===== config.mk =====
export PLATFORM = ihp-sg13g2
export DESIGN_NAME = urv_iram_host_bridge
export DESIGN_NICKNAME = d
export VERILOG_FILES = /design/src/rtl/urv_iram_host_bridge_pkg.sv /design/src/rtl/urv_iram_host_bridge.sv
export SDC_FILE = /design/constraint.sdc
export NUM_CORES = 1
export LEC_CHECK = 0
export BUFFER_PORTS_ARGS = -buffer_cell sg13g2_buf_2
export CAP_MARGIN = 20
export CELL_PAD_IN_SITES_DETAIL_PLACEMENT = 0
export CELL_PAD_IN_SITES_GLOBAL_PLACEMENT = 1
export CORE_ASPECT_RATIO = 0.9
export CORE_MARGIN = 20
export CORE_UTILIZATION = 39
export CTS_BUF_LIST = sg13g2_buf_2 sg13g2_buf_4 sg13g2_buf_8
export DETAILED_ROUTE_END_ITERATION = 8
export GPL_ROUTABILITY_DRIVEN = 0
export PLACE_DENSITY = 0.93
export SLEW_MARGIN = 20
export SYNTH_ARGS = -nofsm -noshare
export SYNTH_HDL_FRONTEND = slang
export SYNTH_SLANG_ARGS = --single-unit

===== constraint.sdc =====
create_clock -name clk_i -period 3.3 [get_ports clk_i]
set_input_delay 0.495 -clock clk_i [delete_from_list [all_inputs] [get_ports clk_i]]
set_output_delay 0.495 -clock clk_i [all_outputs]
set_load 0.03 [all_outputs]

===== src/rtl/urv_iram_host_bridge_pkg.sv =====
// Shared definitions for the IRAM host bridge: FSM state type, RAM latency and address helper.
package urv_iram_host_bridge_pkg;

  // RAM clock-to-q in cycles; the IRAM model uses the same value.
  localparam int URV_IRAM_RD_LATENCY = 1;

  typedef enum logic [1:0] {
    ST_IDLE     = 2'd0,
    ST_RD_ISSUE = 2'd1,
    ST_RD_CAPT  = 2'd2,
    ST_DONE     = 2'd3
  } state_t;

  function automatic logic [31:0] word_addr(input logic [29:0] adr_word);
    return {adr_word, 2'b00};
  endfunction

endpackage


===== src/rtl/urv_iram_host_bridge.sv =====
// Wishbone-classic slave giving a host master access to IRAM port B, hiding the
// RAM's registered read latency and rejecting out-of-range addresses with err.
module urv_iram_host_bridge
  import urv_iram_host_bridge_pkg::*;
#(
  parameter int g_size       = 65536,
  parameter int g_simulation = 0
) (
  input  logic        clk_i,
  input  logic        rst_i,
  input  logic        host_cyc_i,
  input  logic        host_stb_i,
  input  logic        host_we_i,
  input  logic [31:0] host_adr_i,
  input  logic [3:0]  host_sel_i,
  input  logic [31:0] host_dat_i,
  output logic [31:0] host_dat_o,
  output logic        host_ack_o,
  output logic        host_err_o,
  output logic        ram_en_o,
  output logic        ram_we_o,
  output logic [31:0] ram_a_o,
  output logic [3:0]  ram_bwe_o,
  output logic [31:0] ram_d_o,
  input  logic [31:0] ram_q_i
);

  // Widened by one bit so a full 32-bit address compares unsigned against the size.
  localparam logic [32:0] SIZE_EXT = 33'(g_size);

  state_t      state, state_nxt;
  logic        req;
  logic        in_range;
  logic        ack_nxt, err_nxt, en_nxt, we_nxt;
  logic [31:0] a_nxt, d_nxt, dat_nxt;
  logic [3:0]  bwe_nxt;

  assign req      = host_cyc_i & host_stb_i;
  assign in_range = {1'b0, host_adr_i} < SIZE_EXT;

  always_ff @(posedge clk_i or posedge rst_i) begin
    if (rst_i) state <= ST_IDLE;
    else       state <= state_nxt;
  end

  always_comb begin
    state_nxt = state;
    ack_nxt   = 1'b0;
    err_nxt   = 1'b0;
    en_nxt    = 1'b0;
    we_nxt    = 1'b0;
    a_nxt     = ram_a_o;
    bwe_nxt   = ram_bwe_o;
    d_nxt     = ram_d_o;
    dat_nxt   = host_dat_o;
    case (state)
      ST_IDLE: begin
        if (req) begin
          if (!in_range) begin
            err_nxt   = 1'b1;
            state_nxt = ST_DONE;
          end else if (host_we_i) begin
            en_nxt    = 1'b1;
            we_nxt    = 1'b1;
            a_nxt     = word_addr(host_adr_i[31:2]);
            bwe_nxt   = host_sel_i;
            d_nxt     = host_dat_i;
            ack_nxt   = 1'b1;
            state_nxt = ST_DONE;
          end else begin
            en_nxt    = 1'b1;
            a_nxt     = word_addr(host_adr_i[31:2]);
            bwe_nxt   = 4'b0000;
            state_nxt = ST_RD_ISSUE;
          end
        end
      end
      ST_RD_ISSUE: state_nxt = host_cyc_i ? ST_RD_CAPT : ST_IDLE;
      // The RAM output is valid here; an abandoned cycle leaves host_dat_o untouched.
      ST_RD_CAPT: begin
        if (host_cyc_i) begin
          dat_nxt   = ram_q_i;
          ack_nxt   = 1'b1;
          state_nxt = ST_DONE;
        end else begin
          state_nxt = ST_IDLE;
        end
      end
      ST_DONE: state_nxt = ST_IDLE;
      default: state_nxt = ST_IDLE;
    endcase
  end

  always_ff @(posedge clk_i or posedge rst_i) begin
    if (rst_i) begin
      host_ack_o <= 1'b0;
      host_err_o <= 1'b0;
      host_dat_o <= '0;
      ram_en_o   <= 1'b0;
      ram_we_o   <= 1'b0;
      ram_a_o    <= '0;
      ram_bwe_o  <= '0;
      ram_d_o    <= '0;
    end else begin
      host_ack_o <= ack_nxt;
      host_err_o <= err_nxt;
      host_dat_o <= dat_nxt;
      ram_en_o   <= en_nxt;
      ram_we_o   <= we_nxt;
      ram_a_o    <= a_nxt;
      ram_bwe_o  <= bwe_nxt;
      ram_d_o    <= d_nxt;
    end
  end

endmodule


# After elaboration in Yosys (flattened, before gate mapping)
# Index checks and enable logic that the tools add are counted.
# totals
in_bits	105
output_inout_bits	104
regBits	104
# op_classes
n_eq_ne	4
n_reduce_logical	4
muxes	19
bitwise	1
magnitude_cmp	1
# ops
op	n
$lt 32x17->1 const B	1
$mux 1	11
$mux 2	5
$pmux 2 s4	1
$eq 2x2->1 const B	2
$mux 4	1
$reduce_and 4->1	1
$reduce_and 3->1	1
$eq 2x1->1 const B	1
$logic_not 2->1	1
$ne 2x2->1 const B	1
$pmux 1 s2	1
$reduce_and 2->1	1
$and 1x1->1	1

# Depth between registers and ports, before layout
# Gate-level depths: netlist of the first run.
# logic_depth
ltp_word	4
ltp_mapped	6
mapped_depth_nobuf	4

# Worst setup path after synthesis of the first run
# Ideal clock, no wire load.
# synth_path
kind	input-to-reg
start	input port host_adr_i[21]
end	register ram_a_o[10]
path_stages	6
required_time_ns	3.178
arrival_ns	1.300
slack_ns	1.878
n_path_buf	2
path_cell_list	nor4_2 > nand4_1 > nor2_1 > buf_8 > buf_16 > mux2_1
# synth_via
elab_chain_len	2
# synth_lines
item	line_no	source
from (decl)	urv_iram_host_bridge.sv:14	input logic [31:0] host_adr_i,
$lt 32x17->1	urv_iram_host_bridge.sv:39	assign in_range = {1'b0, host_adr_i} < SIZE_EXT;
$reduce_and 3->1 (no source line)	-	
to (signal assigned)	urv_iram_host_bridge.sv:110	ram_a_o <= a_nxt;
to (decl)	urv_iram_host_bridge.sv:22	output logic [31:0] ram_a_o,
# Every way passes these cells.
# A chain may end at the register's enable or synchronous reset.

# Final worst setup path of the first run
# layout_path
start	input port host_adr_i[21]
end	register ram_a_o[14]
# The elaborated chain is that of the path after synthesis.

==> metrics.txt, run 1 <==
layout cell share with drive strength beyond 1=0.469; Max transition margin=0.860; P&R area growth vs syn=30.1%; diode count=0; TritonCTS clock tree=done; worst r2r dst=ram_a_o[14]; failing checks=max-fanout violations; biggest area consumer among synthesized cells=dfrbpq_1; initial core utilization=0.408; total track usage=0.0691; number of nets with antenna violations after routing=0; Site Rows=33; Skew-Pair Late Insertion Delay=0.23 ns; max_cap viols=0; worst hold path endpoint=ram_a_o[31]; Root Driver=buf_8; Synth area leaders=dfrbpq_1, mux2_1, buf_16; hold path start=ram_a_o[31]; Power, Total=~2.9 mW; Layout Cells excl Fill=488; die area=approximately 31,000 µm²; CTS buffer count=17; Synth Cell Area=7330 µm²; Worst Hold Class=register to register; VDD IR max=0.00291 V; die height=~170 µm; initial antenna violation count=0; setup bufs post-CTS=0; Metal3 wire length=between 7000 and 8000 µm; clock sink count=between 100 and 150; Critical Path Sink Type=register; pins over their fanout limit=1; clk buf depth=2; nets@finish=587; worst reg2reg startpoint=state[0]; synth cell count leaders=dfrbpq_1, mux2_1, nor2b_1; Worst Path Max Fanout=7; 1st-pass router iterations=4; DRC Markers=0; htree depth=4; Syn Area/Cell=around 30 µm²; GR Overflow Total=0; Hold Path Depth=1; Synth top area share=0.695; Post-Syn Instances=241; Buffers on Ports=204; core area=18,000 µm²; Avg WL per Cell=~33 µm; register-to-register setup slack=1.72 ns; Util after Layout=0.531; Arr. time, crit path=1.97 ns; first-pass GRT wire length=23,300 µm; post-synthesis cell type count=19; final hold viol count=0; Setup Skew=0.00346 ns; max-slew violation count=0; pwr dens=303 nW/µm²; maximum clock rate=539 MHz; synth warn=1; top-count cell post-synth=dfrbpq_1; crit path time final=~1.9 ns; leakage power=about 600 nW; Top FF cell, synth=dfrbpq_1; Metal4 wire len=68 µm; cts hold-fix bufs=0; crit path kind=primary input to register; count of final setup violators=0; cts repair resizes=0; detailed placement HPWL=around 13,000 µm; period utilization=0.563; status=finished, violations left; dpl cells=463; Seq/Total Area, Yosys=0.695; Reg2Reg Depth=6; #FFs+latches synth=104; WP data required=roughly 3.4 ns; Slew @ Worst Pin=0.352 ns; TNS Setup=0 ns; Detailed Route Iter0 Violations=94; largest net degree at the start of global routing=17; unrepaired setup endpoints after global routing=false; Tapcells=0; IO Count=209; vias per cell=roughly 5.4; vias=2,635; vias in the first global route=3,088; Metal2 Wirelength=8510 µm; Startpoint Class=primary input; final WL=between 15,000 and 20,000 µm; Die W=184 µm; clock transition at the registers of the reported paths=0.03 ns
-- power by group --
group / total (mW) / internal (mW) / switching (mW)
registers: 1.87 / 1.84 / 0.0332
logic: 0.330 / 0.144 / 0.186
clock network: 0.692 / 0.383 / 0.308
total: 2.89 / 2.37 / 0.527
-- per-stage QoR --
step	setup slack [ns]	instance area [µm²]	hold WS, ns
floorplan	0.809	7340	0.311
global placement	1.18	9090	0.265
detailed placement	1.14	9090	0.266
CTS	1.39	9530	0.276
global route	1.28	9530	0.281
finish	1.44	9530	0.273
-- registers in the layout (all words and copies together), names as in the netlist --
signal / count
host_dat_o: 32
ram_d_o: 32
ram_a_o: 30
ram_bwe_o: 4
state: 2
host_ack_o: 1
host_err_o: 1
ram_en_o: 1
ram_we_o: 1
-- layout by cell type (no fill, tap or decap), drive strengths merged, types with 2 or more instances in the layout --
cell type,netlist,routed
and2,4,4
buf,13,251
dfrbpq,104,104
inv,3,11
mux2,82,82
nand2,3,3
nor2,2,2
nor2b,18,18
nor4,4,4
o21ai,2,2
tielo,1,2
-- critical path, cell delays in order --
cell	delay, ns
buf_2	0.07
nor4_2	0.13
nand4_1	0.30
nor2_1	0.38
buf_1	0.26
buf_1	0.16
mux2_1	0.18
-- metal layers --
layer | up-vias | share of wire | GRT usage
Metal1 | 1403 | - | -
Metal2 | 1221 | 0.53 | 0.162
Metal3 | 11 | 0.47 | 0.119
Metal4 | 0 | 0.0042 | 0
Metal5 | - | 0 | 0
-- cell type report --
class | instances | area (µm²)
clock buffer | 17 | 401
clock inverter | 8 | 43.5
fill | 937 | 8430
inverter | 3 | 16.3
multi-input combinational | 120 | 1890
sequential | 104 | 5090
tie | 2 | 14.5
timing repair buffer | 234 | 2070
-- how the worst max path moves through the flow --
| stage | from | to | slack [ns] | cells past startpoint |
|---|---|---|---|---|
| CTS | host_adr_i[21] | ram_bwe_o[0] | 1.39 | 7 |
| detailed placement | host_adr_i[21] | ram_a_o[9] | 1.14 | 7 |
| global placement | host_adr_i[21] | ram_a_o[9] | 1.18 | 7 |
| floorplan | rst_i | host_ack_o | 0.81 | 1 |
| global route | host_adr_i[21] | ram_a_o[9] | 1.28 | 7 |
| finish | host_adr_i[21] | ram_a_o[14] | 1.44 | 7 |
-- logic make-up after synthesis --
logic type,Yosys count,synth area share
AND/OR/NAND/NOR,34,0.0495
multiplexers,82,0.203
other,1,0.000990
buffers and inverters,16,0.0458
flip-flops,104,0.695
AO/OA/AOI/OAI,4,0.00545
(Power assumes the default switching activity.)
==> run 2: changes to the inputs <==
ABC_AREA = 1   (was unset)
PLACE_DENSITY = 0.94   (was 0.93)
clock period = 1.9 ns   (was 3.3 ns; I/O delays follow)
==> run 2 against run 1 <==
  * Via count is 23% higher
  * Synthesized cell count is 51% higher
  * Core utilization is 1.1 points lower
  * The run still ends with max-fanout violations unresolved
  * Die area is 5.4% higher
  * Routed wire length is 10% higher
  * Synthesized area is 7.0% higher
  * Sequential share of layout area is 2.4 points lower
  * Design area is 4.7% higher
  * Clock skew is 0.00076 ns lower
  * First-iteration DRC count is 59% higher
  * Critical path depth is 1 higher
  * Total power is 100% higher
==> metrics.txt, run 2 <==
final WL=17,800 µm; DRC Markers=0; failing checks=max-fanout violations; WP data required=roughly 2 ns; nets@finish=717; most frequent cells in the layout=buf_2, dfrbpq_1, nand2_1, buf_1, nand3_1; Skew-Pair Late Insertion Delay=0.23 ns; total track usage=0.0704; fillers=about 1,100; Critical Path Sink Type=register; Layout Cells excl Fill=about 620; Place WS=0.467 ns; crit path time final=1.26 ns; Metal2 Wirelength=between 9000 and 10,000 µm; TritonCTS clock tree=done; pins over their fanout limit=1; layout cell share with drive strength beyond 1=0.390; GR Overflow Total=0; largest net degree at the start of global routing=17; Synth top area share=0.650; setup bufs post-CTS=0; register area=approximately 5100 µm²; CTS buffer count=17; WHS=between 0.2 and 0.25 ns; die height=175 µm; max_cap viols=0; Buffers on Ports=204; Top FF cell, synth=dfrbpq_1; Seq/Total Area, Yosys=0.650; commonest non-fill, non-tap cell in the layout=buf_2; htree depth=4; Synth Cell Area=7840 µm²; clk buf depth=2; pwr dens=583 nW/µm²; footprint of the multi-input gates=2100 µm²; Arr. time, crit path=1.36 ns; detailed placement HPWL=approximately 15,000 µm; Site Rows=34; Slew @ Worst Pin=~0.32 ns; clock sink count=104; P&R area growth vs syn=27.3%; dpl cells=593; first-pass GRT wire length=around 26,000 µm; Post-Syn Instances=364; crit path kind=register to register; synth warn=1; Worst Path Max Fanout=8; VDD IR max=0.00465 V; period utilization=0.662; vias in the first global route=between 3,000 and 4,000; largest registers=host_dat_o x32, ram_d_o x32, ram_a_o x30; vias per cell=between 5 and 6; Worst Hold Class=primary input to register; core area=19,200 µm²; number of nets with antenna violations after routing=0; Detailed Route Iter0 Violations=149; diode count=0; status=finished, violations left; Root Driver=buf_8; IO Count=209; Placed Area=9530 µm²; 1st-pass router iterations=5; maximum clock rate=795 MHz; vias=3,251; final hold viol count=0; Synth area leaders=dfrbpq_1, nand2_1, mux2_1; max-slew violation count=0; Syn Area/Cell=21.5 µm²; Metal4 wire len=311 µm; cts hold-fix bufs=0; top-count cell post-synth=dfrbpq_1; die area=33,100 µm²; Startpoint Class=register; Final WS setup=0.642 ns; post-synthesis cell type count=23; Power, Total=~5.8 mW; leakage power=637 nW; biggest area consumer among synthesized cells=dfrbpq_1; Util after Layout=0.520; Max transition margin=0.874; initial antenna violation count=0; cts repair resizes=0; Die W=189 µm; initial core utilization=0.409; #FFs+latches synth=104; design area=9980 µm²; Metal3 wire length=7810 µm; TNS Setup=0 ns; Tapcells=0; clock transition at the registers of the reported paths=0.03 ns; Setup Skew=between 0.002 and 0.003 ns; Avg WL per Cell=28.9 µm; synth cell count leaders=dfrbpq_1, nand2_1, nand3_1; count of final setup violators=0; unrepaired setup endpoints after global routing=false
[run 2: cell count changes after synthesis, moves of 9 or more]
cell | before | now
nor2_2 | 0 | 9
o21ai_1 | 2 | 20
nand2_1 | 3 | 91
nand3_1 | 0 | 34
mux2_1 | 82 | 32
inv_1 | 3 | 20
[run 2: layer usage]
| layer | track usage | up-vias | share of wire |
|---|---|---|---|
| Metal2 | 0.176 | 1462 | 0.54 |
| Metal3 | 0.112 | 34 | 0.44 |
| Metal4 | 0 | 0 | 0.017 |
| Metal5 | 0 | - | 0 |
| Metal1 | - | 1755 | - |
[run 2: final timing paths]
| path | cells after the start | slack (ns) | to | start |
|---|---|---|---|---|
| worst max-delay path | 8 | 0.64 | ram_d_o[2] | state[0] |
| worst min-delay path | 3 | 0.23 | ram_d_o[26] | host_dat_i[26] |
| worst max register to register | 8 | 0.64 | ram_d_o[2] | state[0] |
| worst min register to register | 1 | 0.27 | ram_a_o[22] | ram_a_o[22] |
| max in group asynchronous | 4 | 1.06 | ram_d_o[31] | rst_i |
| min in group asynchronous | 3 | 0.48 | ram_d_o[26] | rst_i |
[run 2: layout make-up]
| class | instances | area share |
|---|---|---|
| Tie cell | 2 | 0.00145 |
| Multi-Input combinational cell | 214 | 0.210 |
| Clock inverter | 8 | 0.00436 |
| Inverter | 21 | 0.0122 |
| Clock buffer | 17 | 0.0402 |
| Sequential cell | 104 | 0.511 |
| Timing Repair Buffer | 252 | 0.221 |
[run 2: cell families (layout without fill, tap and decap cells)]
logic type | Yosys count | in the layout | share of synthesized area
mux | 32 | 32 | 0.0740
compound gates | 22 | 22 | 0.0255
buf+inv | 45 | 298 | 0.0819
other cells | 1 | 2 | 0.000925
flops | 104 | 104 | 0.650
simple gates | 160 | 160 | 0.168
[run 2: where the power goes]
part	switching (mW)	total (mW)	internal [mW]
clock	0.520	1.19	0.665
sequential	0.123	3.57	3.45
combinational	0.597	1.06	0.465
total	1.24	5.82	4.58
[run 2: worst max-delay path, stage by stage, from the launching register on]
cell      delay, ns
dfrbpq_1       0.20
inv_4          0.03
nand2_2        0.05
nor3_2         0.15
nor2b_2        0.25
buf_2          0.17
buf_2          0.13
nand3_1        0.10
nand2_1        0.05
==> run 3: changes to the inputs <==
ABC_AREA = 0   (was 1)
PLACE_DENSITY = 0.93   (was 0.94)
clock period = 1.27 ns   (was 1.9 ns; I/O delays follow)
==> run 3 against run 2 <==
  * Sequential share of layout area is 0.86 points higher
  * Worst hold slack got worse by 0.091 ns
  * Maximum frequency up 12%
  * Clock skew is 0.00076 ns lower
  * Clock power grew 48%
  * Sequential power is 36% higher
  * Die area fell by 5.1%
  * Via count fell by 18%
  * Critical path type unchanged
  * Highest routed layer unchanged
  * Final cell count down 19%
  * The flow still finishes with violations (max-fanout violations)
==> metrics.txt, run 3 (synthesized netlist as in run 1, its figures left out) <==
status=finished, violations left; failing checks=max-fanout violations; clock transition at the registers of the reported paths=0.03 ns; max_cap viols=0; Place WS=-0.0662 ns; Metal2 GRT Util=0.164; period utilization=0.885; largest net degree at the start of global routing=17; die area=between 30,000 and 40,000 µm²; vias in the first global route=a little over 3,000; count of final setup violators=0; DRC Markers=0; TNS Setup=0 ns; crit path time final=1.12 ns; Skew-Pair Late Insertion Delay=0.22 ns; initial antenna violation count=0; Metal4 usage=0; IO Count=209; Die W=184 µm; Final WS setup=roughly 0.15 ns; max-slew violation count=0; Layout Cells excl Fill=501; final hold viol count=0; TritonCTS clock tree=done; Arr. time, crit path=about 1.2 ns; layout cell share with drive strength beyond 1=0.489; WP data required=1.38 ns; Critical Path Sink Type=register; Avg WL per Cell=31.7 µm; first-pass GRT wire length=22,900 µm; vias per cell=between 5 and 6; pins over their fanout limit=1; Worst Path Max Fanout=8; P&R area growth vs syn=33.9%; pwr dens=764 nW/µm²; Power, Total=7.50 mW; WHS=0.138 ns; Most Used Layer, Global Route=Metal2; unrepaired setup endpoints after global routing=false; commonest non-fill, non-tap cell in the layout=buf_2; setup bufs post-CTS=0; initial core utilization=0.408; total track usage=0.0669; footprint of the multi-input gates=about 1900 µm²; detailed placement HPWL=13,300 µm; VDD IR max=0.0210 V; Worst Hold Class=primary input to register; Detailed Route Iter0 Violations=between 70 and 80; Root Driver=buf_8; 1st-pass router iterations=4; clock sink count=104; leakage power=between 500 and 600 nW; Slew @ Worst Pin=0.241 ns; fillers=about 900; Buffers on Ports=204; cts hold-fix bufs=0; core area=between 15,000 and 20,000 µm²; Site Rows=33; grt Metal3 use=0.110; Max transition margin=0.904; nets@finish=600; dpl cells=475; CTS buffer count=17; final WL=15,900 µm; Placed Area=slightly above 9000 µm²; design area=9810 µm²; maximum clock rate=about 890 MHz; GR Overflow Total=0; Util after Layout=0.546; cts repair resizes=0; vias=2,666; Startpoint Class=register; Setup Skew=a little under 0.002 ns; htree depth=4; number of nets with antenna violations after routing=0; die height=170 µm; diode count=0; clk buf depth=2; Tapcells=0; crit path kind=register to register; most frequent cells in the layout=buf_2, dfrbpq_1, mux2_1, buf_1, buf_8; largest registers=host_dat_o x32, ram_d_o x32, ram_a_o x30; register area=5090 µm²
-- run 3: where the power goes --
part | switching [mW] | internal, mW | total, mW
registers | 0.0888 | 4.78 | 4.87
clock network | 0.770 | 0.995 | 1.76
logic | 0.479 | 0.387 | 0.866
-- run 3: cell type report --
cell class,instances,area share
clock buffer,17,0.0409
clock inverter,8,0.00444
inverter,3,0.00222
multi-input combinational,120,0.193
sequential,104,0.519
tie,2,0.00148
timing repair buffer,247,0.239
-- run 3: per-layer routing --
| layer | vias up | wire (µm) |
|---|---|---|
| Metal1 | 1432 | - |
| Metal2 | 1218 | 8630 |
| Metal3 | 16 | 7190 |
| Metal4 | 0 | 56 |
| Metal5 | - | 0 |
-- run 3: worst max-delay path, cell delays in order, from the launching register on --
cell and delay (ns):
dfrbpq_1 0.19, nor2b_1 0.09, nand3b_1 0.10, buf_4 0.10
nor3_2 0.11, buf_4 0.16, buf_8 0.10, mux2_1 0.15
-- run 3: path summary, 6_finish.rpt --
path / from / end / slack, ns / cells after the start
setup / recovery: state[0] / ram_d_o[10] / 0.15 / 7
hold / removal: host_cyc_i / state[1] / 0.14 / 3
setup reg to reg: state[0] / ram_d_o[10] / 0.15 / 7
hold reg to reg: ram_a_o[17] / ram_a_o[17] / 0.27 / 1
max in group asynchronous: rst_i / host_dat_o[22] / 0.67 / 4
min in group asynchronous: rst_i / ram_d_o[19] / 0.19 / 2
